==> src/rtl/mem_access_ctrl_pkg.sv <==
// Shared definitions for the MEM-stage SRAM access controller.
//   state_t   : controller FSM encoding (2'd3 unused, recovers to IDLE)
//   MEM_OP_*  : captured operation codes
package mem_access_ctrl_pkg;

  typedef enum logic [1:0] {
    ST_IDLE   = 2'd0,
    ST_ACCESS = 2'd1,
    ST_DONE   = 2'd2
  } state_t;

  localparam logic MEM_OP_RD = 1'b0;
  localparam logic MEM_OP_WR = 1'b1;

endpackage

==> src/rtl/mem_access_ctrl_if.sv <==
// Bundle of the MEM-stage request side and the SRAM side of the controller.
//   slave  : the controller (samples requests, drives SRAM, returns load data)
//   master : the pipeline + SRAM environment around it
interface mem_access_ctrl_if #(
  parameter int ADDR_W = 16
);
  logic              MEM_R_EN;
  logic              MEM_W_EN;
  logic [31:0]       addr_in;
  logic [31:0]       wdata_in;
  logic [31:0]       rdata_out;
  logic              stall;
  logic [ADDR_W-1:0] sram_addr;
  logic [31:0]       sram_wdata;
  logic [31:0]       sram_rdata;
  logic              sram_we;
  logic              sram_re;

  modport slave (
    input  MEM_R_EN, MEM_W_EN, addr_in, wdata_in, sram_rdata,
    output rdata_out, stall, sram_addr, sram_wdata, sram_we, sram_re
  );

  modport master (
    output MEM_R_EN, MEM_W_EN, addr_in, wdata_in, sram_rdata,
    input  rdata_out, stall, sram_addr, sram_wdata, sram_we, sram_re
  );
endinterface

==> src/rtl/en_reg.sv <==
// Generic enabled register with asynchronous active-high clear.
//   clk, rst : clock / async reset (q -> 0)
//   en, d    : load d into q when en
//   q        : registered value
module en_reg #(
  parameter int W = 32
) (
  input  logic         clk,
  input  logic         rst,
  input  logic         en,
  input  logic [W-1:0] d,
  output logic [W-1:0] q
);
  always_ff @(posedge clk or posedge rst) begin
    if (rst)     q <= '0;
    else if (en) q <= d;
  end
endmodule

==> src/rtl/mem_access_ctrl_wait_counter.sv <==
// Down-counter timing one SRAM access.
//   load : reload with WAIT_CYCLES-1 (takes priority over en)
//   en   : count down, saturating at zero
//   zero : counter is at zero (last access cycle)
module wait_counter #(
  parameter int WAIT_CYCLES = 5
) (
  input  logic clk,
  input  logic rst,
  input  logic load,
  input  logic en,
  output logic zero
);
  localparam int CW = $clog2(WAIT_CYCLES + 1);
  localparam logic [CW-1:0] LOAD_VAL = CW'(WAIT_CYCLES - 1);

  logic [CW-1:0] cnt;

  assign zero = (cnt == '0);

  always_ff @(posedge clk or posedge rst) begin
    if (rst)              cnt <= '0;
    else if (load)        cnt <= LOAD_VAL;
    else if (en && !zero) cnt <= cnt - CW'(1);
  end
endmodule

==> src/rtl/mem_access_ctrl.sv <==
// MEM-stage controller for a fixed-latency SRAM.
// A load/store seen in IDLE is captured, the SRAM is strobed for WAIT_CYCLES
// cycles, then one DONE cycle lets the pipeline advance with rdata_out valid.
//   clk, rst : clock, async active-high reset
//   bus      : request / load-data / SRAM signals (slave side)
module mem_access_ctrl
  import mem_access_ctrl_pkg::*;
#(
  parameter int WAIT_CYCLES = 5,
  parameter int ADDR_W      = 16,
  parameter int BASE_ADDR   = 1024
) (
  input  logic               clk,
  input  logic               rst,
  mem_access_ctrl_if.slave   bus
);
  localparam logic [31:0] BASE_W = 32'(BASE_ADDR);

  state_t            state, state_nxt;
  logic              req, cap_en, cnt_zero, rd_done;
  logic              op_nxt, op_q;
  logic [31:0]       byte_off;
  logic [ADDR_W-1:0] word_addr, addr_q;
  logic [31:0]       wdata_q, rdata_q;

  assign req    = bus.MEM_R_EN | bus.MEM_W_EN;
  assign cap_en = (state == ST_IDLE) & req;
  // Simultaneous read+write enables resolve to a read.
  assign op_nxt = bus.MEM_R_EN ? MEM_OP_RD : MEM_OP_WR;

  // Below-base addresses wrap modulo 2^ADDR_W words.
  assign byte_off  = bus.addr_in - BASE_W;
  assign word_addr = ADDR_W'(byte_off >> 2);

  en_reg #(.W(1))      u_op    (.clk(clk), .rst(rst), .en(cap_en), .d(op_nxt),       .q(op_q));
  en_reg #(.W(ADDR_W)) u_addr  (.clk(clk), .rst(rst), .en(cap_en), .d(word_addr),    .q(addr_q));
  en_reg #(.W(32))     u_wdata (.clk(clk), .rst(rst), .en(cap_en), .d(bus.wdata_in), .q(wdata_q));

  wait_counter #(.WAIT_CYCLES(WAIT_CYCLES)) u_cnt (
    .clk  (clk),
    .rst  (rst),
    .load (cap_en),
    .en   (state == ST_ACCESS),
    .zero (cnt_zero)
  );

  // Load data is captured on the last access cycle and held across stores.
  assign rd_done = (state == ST_ACCESS) & cnt_zero & (op_q == MEM_OP_RD);
  en_reg #(.W(32)) u_rdata (.clk(clk), .rst(rst), .en(rd_done), .d(bus.sram_rdata), .q(rdata_q));

  always_ff @(posedge clk or posedge rst) begin
    if (rst) state <= ST_IDLE;
    else     state <= state_nxt;
  end

  always_comb begin
    state_nxt = state;
    case (state)
      ST_IDLE:   if (req) state_nxt = ST_ACCESS;
      ST_ACCESS: if (cnt_zero) state_nxt = ST_DONE;
      ST_DONE:   state_nxt = ST_IDLE;
      default:   state_nxt = ST_IDLE;
    endcase
  end

  // stall covers the IDLE request cycle too, so the pipeline freezes
  // before the first SRAM cycle; gated by rst so reset forces it low.
  assign bus.stall      = ~rst & ((state == ST_ACCESS) | cap_en);
  assign bus.sram_re    = (state == ST_ACCESS) & (op_q == MEM_OP_RD);
  assign bus.sram_we    = (state == ST_ACCESS) & (op_q == MEM_OP_WR);
  assign bus.sram_addr  = addr_q;
  assign bus.sram_wdata = wdata_q;
  assign bus.rdata_out  = rdata_q;

endmodule

==> src/flat_wrapper.sv <==
// flat-port wrapper written by rule: the top's interface ports become plain ports
module mem_access_ctrl_flat import mem_access_ctrl_pkg::*;
#(
  parameter int WAIT_CYCLES = 5,
  parameter int ADDR_W      = 16,
  parameter int BASE_ADDR   = 1024
)
  (clk, rst, bus_MEM_R_EN, bus_MEM_W_EN, bus_addr_in, bus_wdata_in, bus_sram_rdata, bus_rdata_out, bus_stall, bus_sram_addr, bus_sram_wdata, bus_sram_we, bus_sram_re);
  mem_access_ctrl_if #(.ADDR_W(ADDR_W)) bus_i ();
  input  logic clk;
  input  logic rst;
  input wire logic [$bits(bus_i.MEM_R_EN)-1:0] bus_MEM_R_EN;
  input wire logic [$bits(bus_i.MEM_W_EN)-1:0] bus_MEM_W_EN;
  input wire logic [$bits(bus_i.addr_in)-1:0] bus_addr_in;
  input wire logic [$bits(bus_i.wdata_in)-1:0] bus_wdata_in;
  input wire logic [$bits(bus_i.sram_rdata)-1:0] bus_sram_rdata;
  output wire logic [$bits(bus_i.rdata_out)-1:0] bus_rdata_out;
  output wire logic [$bits(bus_i.stall)-1:0] bus_stall;
  output wire logic [$bits(bus_i.sram_addr)-1:0] bus_sram_addr;
  output wire logic [$bits(bus_i.sram_wdata)-1:0] bus_sram_wdata;
  output wire logic [$bits(bus_i.sram_we)-1:0] bus_sram_we;
  output wire logic [$bits(bus_i.sram_re)-1:0] bus_sram_re;
  assign bus_i.MEM_R_EN = bus_MEM_R_EN;
  assign bus_i.MEM_W_EN = bus_MEM_W_EN;
  assign bus_i.addr_in = bus_addr_in;
  assign bus_i.wdata_in = bus_wdata_in;
  assign bus_i.sram_rdata = bus_sram_rdata;
  assign bus_rdata_out = bus_i.rdata_out;
  assign bus_stall = bus_i.stall;
  assign bus_sram_addr = bus_i.sram_addr;
  assign bus_sram_wdata = bus_i.sram_wdata;
  assign bus_sram_we = bus_i.sram_we;
  assign bus_sram_re = bus_i.sram_re;
  mem_access_ctrl #(.WAIT_CYCLES(WAIT_CYCLES), .ADDR_W(ADDR_W), .BASE_ADDR(BASE_ADDR)) u_core (.clk(clk), .rst(rst), .bus(bus_i));
endmodule
==> config.mk <==
export PLATFORM = asap7
export DESIGN_NAME = mem_access_ctrl_flat
export DESIGN_NICKNAME = d
export VERILOG_FILES = /design/src/rtl/mem_access_ctrl_pkg.sv /design/src/rtl/mem_access_ctrl_if.sv /design/src/rtl/en_reg.sv /design/src/rtl/mem_access_ctrl_wait_counter.sv /design/src/rtl/mem_access_ctrl.sv /design/src/flat_wrapper.sv
export SDC_FILE = /design/constraint.sdc
export NUM_CORES = 1
export LEC_CHECK = 0
export BUFFER_PORTS_ARGS = -buffer_cell BUFx2_ASAP7_75t_R
export CORE_ASPECT_RATIO = 0.9
export CORE_MARGIN = 1.2
export CORE_UTILIZATION = 30
export CORNER = BC
export DETAILED_ROUTE_END_ITERATION = 7
export GPL_TIMING_DRIVEN = 0
export PLACE_DENSITY_LB_ADDON = 0.3
export SKIP_CTS_REPAIR_TIMING = 1
export SLEW_MARGIN = 10
export SYNTH_ARGS = -nofsm -noshare
export SYNTH_HDL_FRONTEND = slang
export SYNTH_SLANG_ARGS = --single-unit
==> constraint.sdc <==
# times in ps, capacitances in fF
create_clock -name clk -period 360 [get_ports clk]
set_clock_uncertainty 20 [all_clocks]
set_input_delay 18 -clock clk [delete_from_list [all_inputs] [get_ports clk]]
set_output_delay 18 -clock clk [all_outputs]
set_load 5 [all_outputs]
==> results of run 1 <==
-- worst max-delay path by stage --
stage               startpoint        end  slack, ps
2_1_floorplan              rst  bus_stall         71
3_3_place_gp               rst  bus_stall         -8
3_5_place_dp   u_core.state[0]  bus_stall        164
4_1_cts        u_core.state[0]  bus_stall        109
5_1_grt        u_core.state[0]  bus_stall        103
6_report       u_core.state[0]  bus_stall        111
-- report_power, final --
part	switching [W]	leakage [nW]	internal (W)	total (W)
Clock	0.000122	1.23	0.0000956	0.000218
Sequential	0.0000623	10.5	0.000649	0.000711
Combinational	0.000826	35.4	0.000766	0.00159
-- layout by cell type, fill, tap and decap left out, types with 3 or more instances in the layout --
master / count
BUFx2_ASAP7_75t_R: 335
INVx1_ASAP7_75t_R: 86
DFFASRHQNx1_ASAP7_75t_R: 86
TIEHIx1_ASAP7_75t_R: 86
OA21x2_ASAP7_75t_R: 80
OR2x2_ASAP7_75t_R: 43
OR5x1_ASAP7_75t_R: 34
BUFx6f_ASAP7_75t_R: 10
BUFx4_ASAP7_75t_R: 9
AND3x1_ASAP7_75t_R: 5
OAI21x1_ASAP7_75t_R: 4
BUFx3_ASAP7_75t_R: 4
AOI21x1_ASAP7_75t_R: 4
XNOR2x2_ASAP7_75t_R: 4
AND2x4_ASAP7_75t_R: 3
-- worst max-delay path, stage by stage, from the launching register on --
cell and delay (ps):
DFFASRHQNx1_ASAP7_75t_R 44, BUFx6f_ASAP7_75t_R 18, OA211x2_ASAP7_75t_R 29, BUFx6f_ASAP7_75t_R 17, BUFx12f_ASAP7_75t_R 16, OA21x2_ASAP7_75t_R 17
BUFx2_ASAP7_75t_R 19
-- registers in the layout (all words and copies together), names as in the netlist --
signal	flops
u_core.u_rdata.q	32
u_core.state	2
u_core.u_wdata.q	32
u_core.u_cnt.cnt	3
u_core.u_addr.q	16
u_core.u_op.q	1
-- layout make-up --
cell class                      instances  area [sq um]
Fill cell                            1037           104
Sequential cell                        86          32.6
Timing Repair Buffer                  322          24.0
Multi-Input combinational cell        195          20.5
Inverter                               87          3.82
Tie cell                               86          3.76
Buffer                                 30          3.16
Tap cell                               98          2.86
Clock buffer                           11          1.33
Clock inverter                          3         0.233
-- per-layer routing --
| metal | track usage [%] | up-vias | wire [um] |
|---|---|---|---|
| M4 | 4.37 | 75 | 225 |
| M7 | 0 | - | 0 |
| M5 | 2.32 | 0 | 67 |
| M1 | - | 2049 | - |
| M6 | 0 | 0 | 0 |
| M3 | 11.6 | 346 | 720 |
| M2 | 14.4 | 2825 | 603 |
-- stage by stage --
stage	worst slack (ps)	setup TNS, ps	total power [W]
after floorplan	71.5	0	0.00183
after global placement	-7.58	-7.58	0.00215
after detailed placement	164	0	0.00216
after CTS	109	0	0.00238
after global routing	103	0	0.00261
final	111	0	0.00252
-- kinds of logic after synthesis --
group	Yosys count	synth area share, %
AND/OR/NAND/NOR	96	16.2
flip-flops	86	54.3
buffers and inverters	117	11.6
other	1	0.0728
XOR/XNOR	4	1.07
AO/OA/AOI/OAI	95	16.8
==> reports/qor.yml, run 1 <==
status: "complete, but fails checks"
failing_checks: "hold timing"
timing_worst_setup_path_type: "flip-flop to output port"
ys_dominant_reg_cell: "DFFASRHQNx1_ASAP7_75t_R"
detailedRoute.firstPassIterationCount: 2
core_area_sq_um: 196
layout-drive-gt1-share_pct: 61.3
setup.worst_path.end_class: "output port"
final_design_area_no_fill_sq_um: 92.2
groute.usage.overall_pct: 6.60
reg_clk_slew_reported_paths_ps: 19
detail_route.wl_per_cell_um: 1.76
synth_cells: 399
clock_sinks: 86
timing.fmax_ghz: 4.01
floorplan.rows: 49
timing.max_cap.violations: 0
critical_path_arrival_ps: 211
layout_overhead_on_the_synthesized_area_pct: 53.5
num_cts_buffers: 9
placement.cell_area_sq_um: 79.4
die_y_um: 15.8
dpl.cell_count: 750
hold_viol: 67
period_minus_slack_ps: 249
synth_common_cells: "INVx1_ASAP7_75t_R, DFFASRHQNx1_ASAP7_75t_R, OA21x2_ASAP7_75t_R"
largest_net_degree_at_the_start_of_global_routing: 37
routed_wl_um: 1620
start_util_pct: 30.6
rsz0062_at_grt: "no"
worst-path-max-fanout: 10
final-max-slew-violation-count: 0
gr-total-overflow: 0
synth_cell_types: 29
postSynth.asyncResetShare_pct: 100
viasPerCell: 5.77
rr_startpoint: "u_core.state[0]"
regToRegEndpoint: "u_core.u_addr.q[15]"
measured_slew_at_the_worst_slew_check_pin_ps: 75.1
cts_tree: "built"
sequential_to_total_area_share_from_yosys_stat_pct: 54.3
synth.ff_latch_count: 86
postSynthAreaPerCell_sq_um: 0.151
worst_setup_path_start_kind: "flip-flop"
insertion_delay_to_the_later_sink_of_the_worst_skew_pair_ps: 47
post_synth_instance_area_sq_um: 60.1
via_count: 5295
dominant_cells_by_area_after_synthesis: "DFFASRHQNx1_ASAP7_75t_R, OA21x2_ASAP7_75t_R, OR5x1_ASAP7_75t_R, INVx1_ASAP7_75t_R, OR2x2_ASAP7_75t_R"
cts_htree_levels: 3
worst_hold_path.endpoint: "u_core.u_op.q"
worst-r2r-cell-count: 8
horiz_die_dim_um: 17.3
io_buffers: 166
ant_nets: 0
die_area_sq_um: 274
ctsLongestPathBuffers: 2
static-leakage-power_nw: 47.1
setup_viol: 0
min_delay_path_depth: 4
nNetsFinal: 917
final_core_area_utilization_pct: 46.9
grt_pass1_wl_um: 2290
first_global_vias: 4517
hold_path.startpoint: "bus_MEM_W_EN"
timing.hold.ws_ps: -23.2
period_share_pct: 69.2
ioPinCount: 183
yosys.area.top_type: "DFFASRHQNx1_ASAP7_75t_R"
power-per-cell-area_nw_per_um2: 27300
worst_slew_margin_rel_pct: 76.5
peakVddDrop_v: 0.00655
reg2reg_setup_slack_ps: 150
estimated_wirelength_of_the_detail_placed_design_um: 1170
drc_violations: 0
gpl_congestion: 0.530
cts-root-buf: "BUFx4_ASAP7_75t_R"
synth_top_area_share_pct: 54.3
iteration_0_drc_markers: 93
worst_ep_required_time_ps: 322
synthesis.yosys.warnings: 1
post-synth-top-count-cell: "INVx1_ASAP7_75t_R"
antenna_cells_inserted: 0
fin_cells: 918
hold_path.class: "input pin to flip-flop"
Power figures use the tool's default switching activity.
==> run 2, diff against run 1 <==
Clock period 360 ps to 232 ps, I/O delays scaled along.
==> reports/qor.yml, run 2 (same netlist as run 1, synthesis figures left out) <==
use_m4_pct: 4.18
grt_busiest_layer: "M2"
cp_top_family: "buffers and inverters"
estimated_wirelength_of_the_detail_placed_design_um: 1150
hold_path.class: "input pin to flip-flop"
m2Wirelength_um: 607
horiz_die_dim_um: 17.3
cts-root-buf: "BUFx4_ASAP7_75t_R"
m4_length_um: 226
timing.max_cap.violations: 0
grt_pass1_wl_um: 2330
start_util_pct: 30.6
ctsLongestPathBuffers: 2
layout_commonest_cell: "BUFx2_ASAP7_75t_R"
cpMostUsedCell: "BUFx6f_ASAP7_75t_R"
cp_slowest_cell: "DFFASRHQNx1_ASAP7_75t_R"
nNetsFinal: 925
io_buffers: 166
measured_slew_at_the_worst_slew_check_pin_ps: 52.9
timing.hold.ws_ps: -30.6
routed_wl_um: 1660
worst_path_largest_cell_delay_ps: 44
worst_slew_margin_rel_pct: 83.5
peakVddDrop_v: 0.0109
combPwrFrac_pct: 62.9
static-leakage-power_nw: 48.2
num_cts_buffers: 9
rsz0062_at_grt: "yes"
cell_chain_critical_path: "BUFx6f -> OA211x2 -> BUFx6f -> BUFx12f -> OA21x2 -> BUFx6f"
most-common-layout-cells: "BUFx2_ASAP7_75t_R, DFFASRHQNx1_ASAP7_75t_R, TIEHIx1_ASAP7_75t_R"
grtUsagem3_pct: 11.7
critical_path_arrival_ps: 197
cts_htree_levels: 3
iteration_0_drc_markers: 43
timing_worst_setup_path_type: "flip-flop to output port"
hold_path.startpoint: "bus_MEM_W_EN"
cts_tree: "built"
worst_ep_required_time_ps: 200
fillCellCount: 994
core_area_sq_um: 196
clock_sinks: 86
gpl_congestion: 0.536
sw_frac_of_total_pct: 40.1
gr_util_m2_pct: 15.1
worstPathBufferInverterCount: 4
cp-startpoint: "u_core.state[0]"
drc_violations: 0
insertion_delay_to_the_later_sink_of_the_worst_skew_pair_ps: 49
reg_clk_slew_reported_paths_ps: 22
power-per-cell-area_nw_per_um2: 42900
worst-path-max-fanout: 10
detailedRoute.firstPassIterationCount: 2
layout-drive-gt1-share_pct: 61.9
dpl.cell_count: 748
status: "complete, but fails checks"
top_regs: "u_core.u_rdata.q x32, u_core.u_wdata.q x32, u_core.u_addr.q x16"
final_core_area_utilization_pct: 47.5
antenna_cells_inserted: 0
rr_startpoint: "u_core.state[0]"
layout_overhead_on_the_synthesized_area_pct: 55.2
die_area_sq_um: 274
ant_nets: 0
hold_viol: 78
fin_cells: 928
power.clock.fraction_pct: 9.5
final-max-slew-violation-count: 0
floorplan.rows: 49
first_global_vias: 4455
setup.worst_path.end_class: "output port"
switching_power_w: 0.00160
period_minus_slack_ps: 228
p_int_w: 0.00240
setup_viol: 0
viasPerCell: 5.70
period_share_pct: 98.3
power_frac_seq_pct: 27.6
ioPinCount: 183
worst_setup_path_start_kind: "flip-flop"
gr-total-overflow: 0
die_y_um: 15.8
detail_route.wl_per_cell_um: 1.79
largest_net_degree_at_the_start_of_global_routing: 88
groute.usage.overall_pct: 6.71
via_count: 5285
wl_m3_um: 769
failing_checks: "hold timing"
timing.fmax_ghz: 4.38
run 2: changes by cell type in the layout (fill, tap and decap cells not counted), sizes merged:
cell,delta
BUF,+8
INV,+2
run 2: area by class of cell:
cell class	instances	area, sq um	share of cell area (%)
well taps	98	2.86	3.07
multi-input cells	195	20.5	21.9
repair buffers	330	24.7	26.5
tie cells	86	3.76	4.04
clock inverters	5	0.467	0.500
plain buffers	30	3.16	3.39
clock buffers	11	1.39	1.49
flip-flops and latches	86	32.6	35.0
inverters	87	3.83	4.11
run 2: routing by layer:
| metal | share of wire [%] | vias to the layer above |
|---|---|---|
| M2 | 36 | 2806 |
| M7 | 0 | - |
| M5 | 3.6 | 0 |
| M1 | - | 2067 |
| M4 | 14 | 69 |
| M6 | 0 | 0 |
| M3 | 46 | 343 |
run 2: worst min-delay path: stages:
cell	delay, ps
BUFx2_ASAP7_75t_R	14
AOI21x1_ASAP7_75t_R	9
AOI21x1_ASAP7_75t_R	6
BUFx2_ASAP7_75t_R	13
run 2: path summary, 6_finish.rpt:
| check | endpoint | cells after the start | slack (ps) |
|---|---|---|---|
| worst min register to register | u_core.u_rdata.q[7] | 2 | 29 |
| worst min-delay path | u_core.u_op.q | 4 | -31 |
| worst max register to register | u_core.u_addr.q[1] | 8 | 24 |
| worst max-delay path | bus_stall | 6 | 4 |
| max in group asynchronous | u_core.u_cnt.cnt[0] | 7 | 153 |
| min in group asynchronous | u_core.u_wdata.q[15] | 7 | 8 |
run 2: power groups by stage:
stage	registers [W]	logic (W)	clock network (W)
finish	0.00110	0.00252	0.000378
global route	0.00112	0.00262	0.000401
CTS	0.00111	0.00223	0.000386
detailed placement	0.00113	0.00223	0
global placement	0.00112	0.00221	0
floorplan	0.00111	0.00173	0
run 2: metrics by stage:
step	setup TNS (ps)	power, W	cell area (sq um)	setup slack, ps
2_1_floorplan	0	0.00284	63.8	51.1
3_3_place_gp	0	0.00333	78.8	0.945
3_5_place_dp	-1.00	0.00335	78.8	-1.00
4_1_cts	-17.0	0.00373	80.6	-17.0
5_1_grt	-3.28	0.00414	93.2	-3.28
6_report	0	0.00400	93.2	3.86
==> run 3, diff against run 2 <==
Settings changed: BUFFER_PORTS_ARGS -buffer_cell BUFx2_ASAP7_75t_R to -buffer_cell BUFx4_ASAP7_75t_R, CTS_BUF_LIST set to BUFx8_ASAP7_75t_R, PLACE_DENSITY set to 0.55, PLACE_DENSITY_LB_ADDON 0.3 to not set.
==> reports/qor.yml, run 3 (same netlist as run 1, synthesis figures left out) <==
iteration_0_drc_markers: 78
failing_checks: "hold timing"
final-max-slew-violation-count: 0
cts_htree_levels: 3
viasPerCell: 5.73
status: "complete, but fails checks"
most-common-layout-cells: "BUFx2_ASAP7_75t_R, BUFx4_ASAP7_75t_R, INVx1_ASAP7_75t_R"
antenna_cells_inserted: 0
rr_startpoint: "u_core.state[0]"
power-per-cell-area_nw_per_um2: 42900
nNetsFinal: 922
detailedRoute.firstPassIterationCount: 3
hold_path.startpoint: "bus_MEM_W_EN"
io_buffers: 166
peakVddDrop_v: 0.0103
layout_commonest_cell: "BUFx2_ASAP7_75t_R"
period_minus_slack_ps: 222
detail_route.wl_per_cell_um: 1.80
die_y_um: 15.8
clock_sinks: 86
worst-path-max-fanout: 10
timing.hold.ws_ps: -17.6
hold_viol: 26
first_global_vias: 4419
grt_pass1_wl_um: 2380
groute.usage.overall_pct: 6.87
worst-r2r-cell-count: 8
start_util_pct: 30.6
min_delay_path_depth: 4
cts_tree: "built"
ctsLongestPathBuffers: 2
timing_worst_setup_path_type: "flip-flop to output port"
preCtsSetupSlack_ps: -9.87
setup.worst_path.end_class: "output port"
period_share_pct: 95.6
layout_overhead_on_the_synthesized_area_pct: 63.2
fillCellCount: 1021
postLayoutSetupSlackWorst_ps: 10.3
m4_length_um: 212
num_cts_buffers: 9
horiz_die_dim_um: 17.3
measured_slew_at_the_worst_slew_check_pin_ps: 55.5
insertion_delay_to_the_later_sink_of_the_worst_skew_pair_ps: 41
via_count: 5298
timing.fmax_ghz: 4.51
core_area_sq_um: 196
wl_m3_um: 742
die_area_sq_um: 274
rsz0062_at_grt: "no"
hold_path.class: "input pin to flip-flop"
setup_viol: 0
critical_path_arrival_ps: 190
m2Wirelength_um: 653
ioPinCount: 183
gr-total-overflow: 0
worst_setup_path_start_kind: "flip-flop"
report.power.total_w: 0.00420
regToRegEndpoint: "u_core.u_addr.q[0]"
layout-drive-gt1-share_pct: 61.5
top_regs: "u_core.u_rdata.q x32, u_core.u_wdata.q x32, u_core.u_addr.q x16"
ant_nets: 0
worst_ep_required_time_ps: 200
floorplan.rows: 49
static-leakage-power_nw: 53.9
gpl_congestion: 0.533
register_area_sq_um: 32.6
worst_slew_margin_rel_pct: 82.7
worst_hold_path.endpoint: "u_core.u_op.q"
drc_violations: 0
multiInputGateArea_sq_um: 20.5
largest_net_degree_at_the_start_of_global_routing: 88
cts-root-buf: "BUFx8_ASAP7_75t_R"
estimated_wirelength_of_the_detail_placed_design_um: 1170
reg_clk_slew_reported_paths_ps: 12
routed_wl_um: 1670
timing.max_cap.violations: 0
reg2reg_setup_slack_ps: 24
-- run 3: critical path: stages, from the launching register on --
cell	delay [ps]
DFFASRHQNx1_ASAP7_75t_R	42
BUFx6f_ASAP7_75t_R	16
OA211x2_ASAP7_75t_R	27
BUFx6f_ASAP7_75t_R	14
BUFx12f_ASAP7_75t_R	14
OA21x2_ASAP7_75t_R	18
BUFx4f_ASAP7_75t_R	15
-- run 3: worst max-delay path by stage --
stage                                from             endpoint  cells past startpoint
after detailed placement              rst            bus_stall                      4
final                     u_core.state[0]            bus_stall                      6
after CTS                             rst            bus_stall                      4
after global placement                rst            bus_stall                      4
after floorplan           u_core.state[0]  u_core.u_rdata.q[0]                      5
after global routing      u_core.state[0]            bus_stall                      6
-- run 3: per-stage QoR --
stage	setup TNS [ps]	instances	utilization [%]	cell area, sq um	hold slack (ps)
after floorplan	0	484	-	63.8	-13.2
final	0	925	49.9	98.0	-17.6
after CTS	-13.5	764	43.6	85.7	-39.4
after global routing	0	925	49.9	98.0	-18.8
after global placement	-8.19	748	42.6	83.6	5.64
after detailed placement	-9.87	748	42.6	83.6	6.28
-- run 3: power breakdown --
group	leakage [nW]	internal (W)	switching, W	total (W)
Sequential	10.5	0.00101	0.0000962	0.00111
Combinational	41.7	0.00140	0.00129	0.00269
Clock	1.72	0.000204	0.000199	0.000402
-- run 3: cell type report --
| class | count | area share [%] |
|---|---|---|
| plain buffers | 30 | 3.23 |
| clock buffers | 10 | 1.78 |
| clock inverters | 6 | 0.357 |
| inverters | 87 | 3.91 |
| multi-input cells | 195 | 20.9 |
| flip-flops and latches | 86 | 33.3 |
| well taps | 98 | 2.92 |
| tie cells | 86 | 3.84 |
| repair buffers | 327 | 29.8 |
-- run 3: routing by layer --
metal	share of wire, %	GRT usage, %	vias to the layer above
M1	-	-	2061
M2	39	15.6	2820
M3	44	11.8	345
M4	13	4.38	72
M5	3.7	2.32	0
M6	0	0	0
M7	0	0	-
